==> src/rtl/adc_arb_pkg.sv <==
// adc_arb_pkg: FSM state encoding and width default shared by the adc_arbiter files
package adc_arb_pkg;
    localparam int DATA_W_DEF = 8;
    typedef enum logic [1:0] {IDLE = 2'd0, CONV = 2'd1, DELIVER = 2'd2} state_t;
endpackage

==> src/rtl/adc_arbiter_if.sv <==
// adc_arbiter_if: requester and shared-ADC signals; slave is the arbiter's view, master the environment's
interface adc_arbiter_if import adc_arb_pkg::*; #(
    parameter int DATA_W = DATA_W_DEF
);
    logic              req0, req1, rdy0, rdy1;
    logic [DATA_W-1:0] dat0, dat1;
    logic              adc_req, adc_rdy;
    logic [DATA_W-1:0] adc_dat;
    logic [1:0]        grant;
    logic              timeout_err;
    modport slave (
        input  req0, req1, adc_rdy, adc_dat,
        output rdy0, rdy1, dat0, dat1, adc_req, grant, timeout_err
    );
    modport master (
        output req0, req1, adc_rdy, adc_dat,
        input  rdy0, rdy1, dat0, dat1, adc_req, grant, timeout_err
    );
endinterface

==> src/rtl/adc_rr_pick.sv <==
// adc_rr_pick: combinational two-way round-robin pick, one-hot out
module adc_rr_pick (
    input  logic       req0,
    input  logic       req1,
    input  logic       last,
    output logic [1:0] pick
);
    // last names the most recently granted channel; a tie goes to the other one
    assign pick = {req1 & (~req0 | ~last), req0 & (~req1 | last)};
endmodule

==> src/rtl/adc_arbiter.sv <==
// adc_arbiter: round-robin sharing of one ADC between two requesters.
// Define ADC_ARB_TIMEOUT_EN to add a CONV watchdog with a sticky timeout_err.
module adc_arbiter import adc_arb_pkg::*; #(
    parameter int DATA_W         = DATA_W_DEF,
    parameter int TIMEOUT_CYCLES = 255
) (
    input  logic         clk,
    input  logic         reset,
    adc_arbiter_if.slave bus
);
    state_t            state;
    logic              last, drop, held;
    logic [1:0]        pick;
    logic [DATA_W-1:0] sample;

    assign sample = bus.adc_dat;
    assign held   = |(bus.grant & {bus.req1, bus.req0});

    adc_rr_pick u_pick (.req0(bus.req0), .req1(bus.req1), .last(last), .pick(pick));

`ifdef ADC_ARB_TIMEOUT_EN
    localparam int WD_W = $clog2(TIMEOUT_CYCLES + 1);
    logic [WD_W-1:0] wd;
`else
    assign bus.timeout_err = 1'b0;
`endif

    always_ff @(posedge clk or negedge reset) begin
        if (!reset) begin
            state       <= IDLE;
            last        <= 1'b1;
            drop        <= 1'b0;
            bus.adc_req <= 1'b0;
            bus.grant   <= 2'b00;
            bus.rdy0    <= 1'b0;
            bus.rdy1    <= 1'b0;
            bus.dat0    <= '0;
            bus.dat1    <= '0;
`ifdef ADC_ARB_TIMEOUT_EN
            wd              <= '0;
            bus.timeout_err <= 1'b0;
`endif
        end else begin
            bus.rdy0 <= 1'b0;
            bus.rdy1 <= 1'b0;
            case (state)
                IDLE: if (|pick) begin
                    state       <= CONV;
                    bus.grant   <= pick;
                    last        <= pick[1];
                    bus.adc_req <= 1'b1;
                    drop        <= 1'b0;
                end
                CONV: if (bus.adc_rdy) begin
                    bus.adc_req <= 1'b0;
`ifdef ADC_ARB_TIMEOUT_EN
                    wd          <= '0;
`endif
                    // a requester that let go at any point in CONV forfeits the sample
                    if (drop || !held) begin
                        state     <= IDLE;
                        bus.grant <= 2'b00;
                    end else begin
                        state    <= DELIVER;
                        bus.rdy0 <= bus.grant[0];
                        bus.rdy1 <= bus.grant[1];
                        if (bus.grant[0]) bus.dat0 <= sample;
                        if (bus.grant[1]) bus.dat1 <= sample;
                    end
                end else begin
                    drop <= drop | ~held;
`ifdef ADC_ARB_TIMEOUT_EN
                    if (wd == WD_W'(TIMEOUT_CYCLES - 1)) begin
                        state           <= IDLE;
                        bus.adc_req     <= 1'b0;
                        bus.grant       <= 2'b00;
                        bus.timeout_err <= 1'b1;
                        wd              <= '0;
                    end else begin
                        wd <= wd + 1'b1;
                    end
`endif
                end
                default: begin
                    state     <= IDLE;
                    bus.grant <= 2'b00;
                end
            endcase
        end
    end
endmodule

==> src/flat_wrapper.sv <==
// flat-port wrapper written by rule: the top's interface ports become plain ports
module adc_arbiter_flat import adc_arb_pkg::*;
#(
    parameter int DATA_W         = DATA_W_DEF,
    parameter int TIMEOUT_CYCLES = 255
)
  (clk, reset, bus_req0, bus_req1, bus_adc_rdy, bus_adc_dat, bus_rdy0, bus_rdy1, bus_dat0, bus_dat1, bus_adc_req, bus_grant, bus_timeout_err);
  adc_arbiter_if #(.DATA_W(DATA_W)) bus_i ();
  input  logic clk;
  input  logic reset;
  input wire logic [$bits(bus_i.req0)-1:0] bus_req0;
  input wire logic [$bits(bus_i.req1)-1:0] bus_req1;
  input wire logic [$bits(bus_i.adc_rdy)-1:0] bus_adc_rdy;
  input wire logic [$bits(bus_i.adc_dat)-1:0] bus_adc_dat;
  output wire logic [$bits(bus_i.rdy0)-1:0] bus_rdy0;
  output wire logic [$bits(bus_i.rdy1)-1:0] bus_rdy1;
  output wire logic [$bits(bus_i.dat0)-1:0] bus_dat0;
  output wire logic [$bits(bus_i.dat1)-1:0] bus_dat1;
  output wire logic [$bits(bus_i.adc_req)-1:0] bus_adc_req;
  output wire logic [$bits(bus_i.grant)-1:0] bus_grant;
  output wire logic [$bits(bus_i.timeout_err)-1:0] bus_timeout_err;
  assign bus_i.req0 = bus_req0;
  assign bus_i.req1 = bus_req1;
  assign bus_i.adc_rdy = bus_adc_rdy;
  assign bus_i.adc_dat = bus_adc_dat;
  assign bus_rdy0 = bus_i.rdy0;
  assign bus_rdy1 = bus_i.rdy1;
  assign bus_dat0 = bus_i.dat0;
  assign bus_dat1 = bus_i.dat1;
  assign bus_adc_req = bus_i.adc_req;
  assign bus_grant = bus_i.grant;
  assign bus_timeout_err = bus_i.timeout_err;
  adc_arbiter #(.DATA_W(DATA_W), .TIMEOUT_CYCLES(TIMEOUT_CYCLES)) u_core (.clk(clk), .reset(reset), .bus(bus_i));
endmodule
==> config.mk <==
export PLATFORM = ihp-sg13g2
export DESIGN_NAME = adc_arbiter_flat
export DESIGN_NICKNAME = d
export VERILOG_FILES = /design/src/rtl/adc_arb_pkg.sv /design/src/rtl/adc_arbiter_if.sv /design/src/rtl/adc_rr_pick.sv /design/src/rtl/adc_arbiter.sv /design/src/flat_wrapper.sv
export SDC_FILE = /design/constraint.sdc
export NUM_CORES = 1
export LEC_CHECK = 0
export BUFFER_PORTS_ARGS = -buffer_cell sg13g2_buf_1
export CAP_MARGIN = 20
export CORE_AREA = 18 18 81 84
export CTS_CLUSTER_SIZE = 6
export DETAILED_ROUTE_END_ITERATION = 6
export DIE_AREA = 0 0 99 102
export MAX_ROUTING_LAYER = Metal4
export PLACE_DENSITY = 0.83
export SYNTH_ARGS = -nofsm -noshare
export SYNTH_HDL_FRONTEND = slang
export SYNTH_HIERARCHICAL = 1
export SYNTH_SLANG_ARGS = --single-unit
==> constraint.sdc <==
create_clock -name clk -period 1.9 [get_ports clk]
set_input_delay 0.19 -clock clk [delete_from_list [all_inputs] [get_ports clk]]
set_output_delay 0.19 -clock clk [all_outputs]
set_load 0.005 [all_outputs]
; ---- After elaboration in Yosys (flattened, before gate mapping)
; Index checks and enable logic that the tools add are counted.
[op_classes]
n_eq_ne = 5
n_mux = 20
bitwise = 11
reduce_logical = 13
[op_table]
columns = cell, n
row1 = $mux 2, 6
row2 = $mux 1, 10
row3 = $reduce_and 3->1, 3
row4 = $pmux 2 s2, 2
row5 = $reduce_and 4->1, 2
row6 = $not 1->1, 5
row7 = $ne 2x1->1 const B, 2
row8 = $ne 2x2->1 const B, 2
row9 = $pmux 1 s2, 2
row10 = $reduce_and 2->1, 2
row11 = $reduce_or 2->1, 2
row12 = $or 1x1->1, 3
row13 = $and 1x1->1, 2
row14 = $and 2x2->2, 1
row15 = $eq 2x1->1 const B, 1
row16 = $logic_not 2->1, 1
row17 = $reduce_bool 2->1, 1
row18 = $logic_not 1->1, 1
row19 = $logic_or 1x1->1, 1
[word_totals]
reg_bits = 25
input_bits = 13
output_inout_bits = 22
word_cells = 58

; ---- Longest topological paths before layout
[depth]
ltp_word = 7
depth_mapped = 7
depth_no_buf = 7

; ---- Hierarchy
; Netlist, hierarchy kept.
[modules_own_cells]
columns = module, instances, cells_per_inst, area_per_inst_um2, seq_area_each_um2
row1 = adc_arbiter, 1, 77, 1859.6, 1224.7
row2 = adc_rr_pick, 1, 4, 32.7, 0.0

; ---- Worst setup path after synthesis
; No wires, ideal clock.
[synth_path]
kind = register to register
startpoint = register u_core/bus.grant[0] (netlist name)
endpoint = register u_core/bus.dat1[0] (netlist name)
setup_time_ns = 0.122
arrival_ns = 0.786
required_time_ns = 1.778
path_slack_ns = 0.992
stages_incl_launch_ff = 6
n_path_buf = 1
synth_period_minus_slack_ns = 0.908
path_cell_list = dfrbpq_1 -> a22oi_1 -> nor3_2 -> and2_1 -> buf_8 -> mux2_1
[synth_between]
elab_chain_len = 6
[synth_rtl]
columns = item, line_no
row1 = $and 2x2->2, adc_arbiter.sv:17  ; assign held = |(bus.grant & {bus.req1, bus.req0});
row2 = $reduce_or 2->1, adc_arbiter.sv:17
row3 = $logic_not 1->1, adc_arbiter.sv:60  ; if (drop || !held) begin
row4 = $logic_or 1x1->1, adc_arbiter.sv:60
row5 = $not 1->1 (no source line), --
row6 = $reduce_and 4->1 (no source line), --
; Every way passes these cells.
; A chain may end at the register's enable or synchronous reset.

; ---- Final worst setup path
[layout_path]
startpoint = register u_core/bus.grant[0] (netlist name)
endpoint = register u_core/bus.dat1[7] (netlist name)
[layout_between]
elab_chain_len = 6
[layout_rtl]
columns = item, line_no
row1 = $and 2x2->2, adc_arbiter.sv:17
row2 = $reduce_or 2->1, adc_arbiter.sv:17
row3 = $logic_not 1->1, adc_arbiter.sv:60
row4 = $logic_or 1x1->1, adc_arbiter.sv:60
row5 = $not 1->1 (no source line), --
row6 = $reduce_and 4->1 (no source line), --
; Every way passes these cells.

==> impl_metrics.yaml <==
sta:
  rsz0062_at_grt: "no"
  finClkSkew_ns: 0.00518
  max_freq_mhz: 833
  finalWorstSetupSlack_ns: 0.700
  slew_headroom: 0.913
  tightest_slew_ns: 0.218
  fin_crit_ns: 1.20
  period_share: 0.632
  drv_fanout: 0
  setup_tns_ns: 0
  setup_viol: 0
  final_hold_viol_count: 0
  maxSlewViolCount: 0
cts:
  numCtsBuffers: 5
  hold_buffers: 0
  clock_latency_ns: 0.20
  clk_path_buf_depth: 2
  clk_pin_slew_ns: 0.07
  cts_repair_resize_count: 0
  cts_setup_buffers: 0
  clock_sinks: 25
  h-tree-depth: 2
  cts_tree: "built"
  cts-root-buf: "buf_2"
cells_and_area:
  final_nets: 136
  drive_above_1_share: 0.0565
  finalInstanceArea_um2: 2180
  multi_input_area_um2: 584
  utilization: 0.543
  fillCellCount: 219
  regArea_um2: 1220
  antenna-diode-count: 0
  syn_to_final_growth_pct: 15.0
worst_setup_path:
  crit_chain: "a22oi_1, nor3_2, and2_1, buf_1, mux2_1"
  max_stage_delay_ns: 0.25
  path_class: "reg2reg"
  crit_buf_inv: 1
  crit_family: "simple AND/OR/NAND/NOR gates"
  critPathLaunchType: "flip-flop"
  cpMaxStageDelayCell: "dfrbpq_1"
  cp_data_required_time_ns: 1.99
  arrival_ns: 1.29
  path_max_fanout: 7
  end_kind: "flip-flop"
grt:
  grt_max_degree: 9
  grt_usage: 0.0665
  first_global_vias: 770
  grt_overflow: 0
  grt_pass1_wl_mm: 5.18
  antenna_found_initial: 0
synthesis:
  ys_seq_area_frac: 0.647
  synth_flop_cell: "dfrbpq_1"
  ys_top_cells_by_area: "dfrbpq_1 65%, mux2_1 15%, a22oi_1 2.9%"
  yosysWarnings: 5
  syn-cell-area_um2: 1890
  synth_compound_area_frac: 0.0622
  muxShareOfSynthArea: 0.153
  synth-simple-area-share: 0.0930
  syn_avg_cell_area_um2: 23.4
  synth_comb_area_leader: "multiplexers"
  synth-seq-cells: 25
  synth_xor_area_frac: 0
  yosysMostFrequentCell: "dfrbpq_1"
  synth_cell_types: 16
  syn_inst: 81
  synth_top_area_frac: 0.647
  synth_common_cells: "25 x dfrbpq_1, 16 x mux2_1, 5 x a22oi_1, 5 x nand2_1, 5 x nor2_1"
  yosysTopAreaCell: "dfrbpq_1"
  syn_nets: 94
placement:
  io_buffers: 33
  routabilityCongestion: 0.611
  placed_area_um2: 2110
  pre_cts_ws_ns: 0.665
  dp_hpwl_mm: 2.64
die:
  row_count: 17
  core_region_area_um2: 4010
  dieArea_um2: 10100
  initial_core_util: 0.472
  io-pin-count: 35
  nWellTaps: 0
  die_w_um: 99
  die_y_um: 102
pwr:
  pwr_density_cell_nw_per_um2: 748
  irDropWorstVdd_mv: 2.91
  power.leakage_nw: 125
routing:
  drt-initial-drc-count: 38
  wl_per_cell_um: 25.8
  antenna_left: 0
  drc_errors: 0
  wirelength_metal2_mm: 1.70
  vias: 694
  wl_metal4_um: 35
  dr_wl_metal3_mm: 1.47
  routed_wl_mm: 3.21
  dr.pass1.iters: 2
  avgViaCountPerCell: 5.60
hold_path:
  hold_path_class: "in2reg"
run_status:
  status: "complete, no violations"
job:
  max-cap-violations: 0
-- worst reg2reg max path, delay by kind of cell (launching register included) --
| kind | cells | stage delay, ns |
|---|---|---|
| AO/OA/AOI/OAI | 1 | 0.16 |
| multiplexers | 1 | 0.20 |
| AND/OR/NAND/NOR | 2 | 0.29 |
| flip-flops | 1 | 0.25 |
| buffers and inverters | 1 | 0.20 |
-- cell type report --
type                    count  area share
multi-input cells          48       0.269
repair buffers             38       0.127
clock buffers               5      0.0209
flip-flops and latches     25       0.563
inverters                   4      0.0100
clock inverters             3     0.00751
tie cells                   1     0.00334
-- registers in the layout, summed over array words and instances, names as in the netlist --
register	flops
u_core/drop	1
u_core/bus.dat0	8
u_core/bus.rdy1	1
u_core/bus.grant	2
u_core/bus.adc_req	1
u_core/last	1
u_core/state	2
u_core/bus.dat1	8
u_core/bus.rdy0	1
-- path summary, 6_finish.rpt --
kind | to | from | cells after the start | slack [ns]
max in group asynchronous | u_core/bus.dat0[7]$_DFFE_PN0P_ | reset | 3 | 1.12
worst max register to register | u_core/bus.dat1[7]$_DFFE_PN0P_ | u_core/bus.grant[0]$_DFFE_PN0P_ | 5 | 0.70
worst max-delay path | u_core/bus.dat1[7]$_DFFE_PN0P_ | u_core/bus.grant[0]$_DFFE_PN0P_ | 5 | 0.70
worst min register to register | u_core/bus.adc_req$_DFFE_PN0P_ | u_core/bus.adc_req$_DFFE_PN0P_ | 2 | 0.31
min in group asynchronous | u_core/last$_DFFE_PN1P_ | reset | 1 | 0.26
worst min-delay path | u_core/bus.dat1[1]$_DFFE_PN0P_ | bus_adc_dat[1] | 2 | 0.19
-- layer usage --
layer / track usage / up-vias / share of wire
Metal4: 0.00188 / 0 / 0.011
Metal2: 0.122 / 309 / 0.53
Metal1: - / 379 / -
Metal3: 0.0740 / 6 / 0.46
Metal5: - / - / 0
-- cells in the final DEF (no fill, tap or decap), drive strengths merged --
master,synthesis,layout
buf,3,43
dfrbpq,25,25
mux2,16,16
inv,4,7
a22oi,5,5
nand2,5,5
nor2,5,5
nand2b,5,5
o21ai,4,4
and2,3,3
a21oi,3,3
nor3,1,1
nor2b,1,1
tielo,1,1
-- where the power goes --
group / total [mW] / switching, mW / internal, mW
Clock: 0.163 / 0.105 / 0.0576
Combinational: 0.353 / 0.156 / 0.197
Sequential: 1.11 / 0.0879 / 1.02
-- cells by family after synthesis --
group	Yosys count
multiplexers	16
AO/OA/AOI/OAI	12
AND/OR/NAND/NOR	20
flip-flops	25
buffers and inverters	7
other	1
-- through the flow --
step,std cells,hold WS (ns),power (mW)
2_1_floorplan,81,0.276,1.32
6_report,124,0.189,1.63
4_1_cts,124,0.181,1.65
3_5_place_dp,116,0.290,1.49
5_1_grt,124,0.154,1.73
3_3_place_gp,116,0.288,1.47
Note: power is estimated with default switching activity, not from simulation.
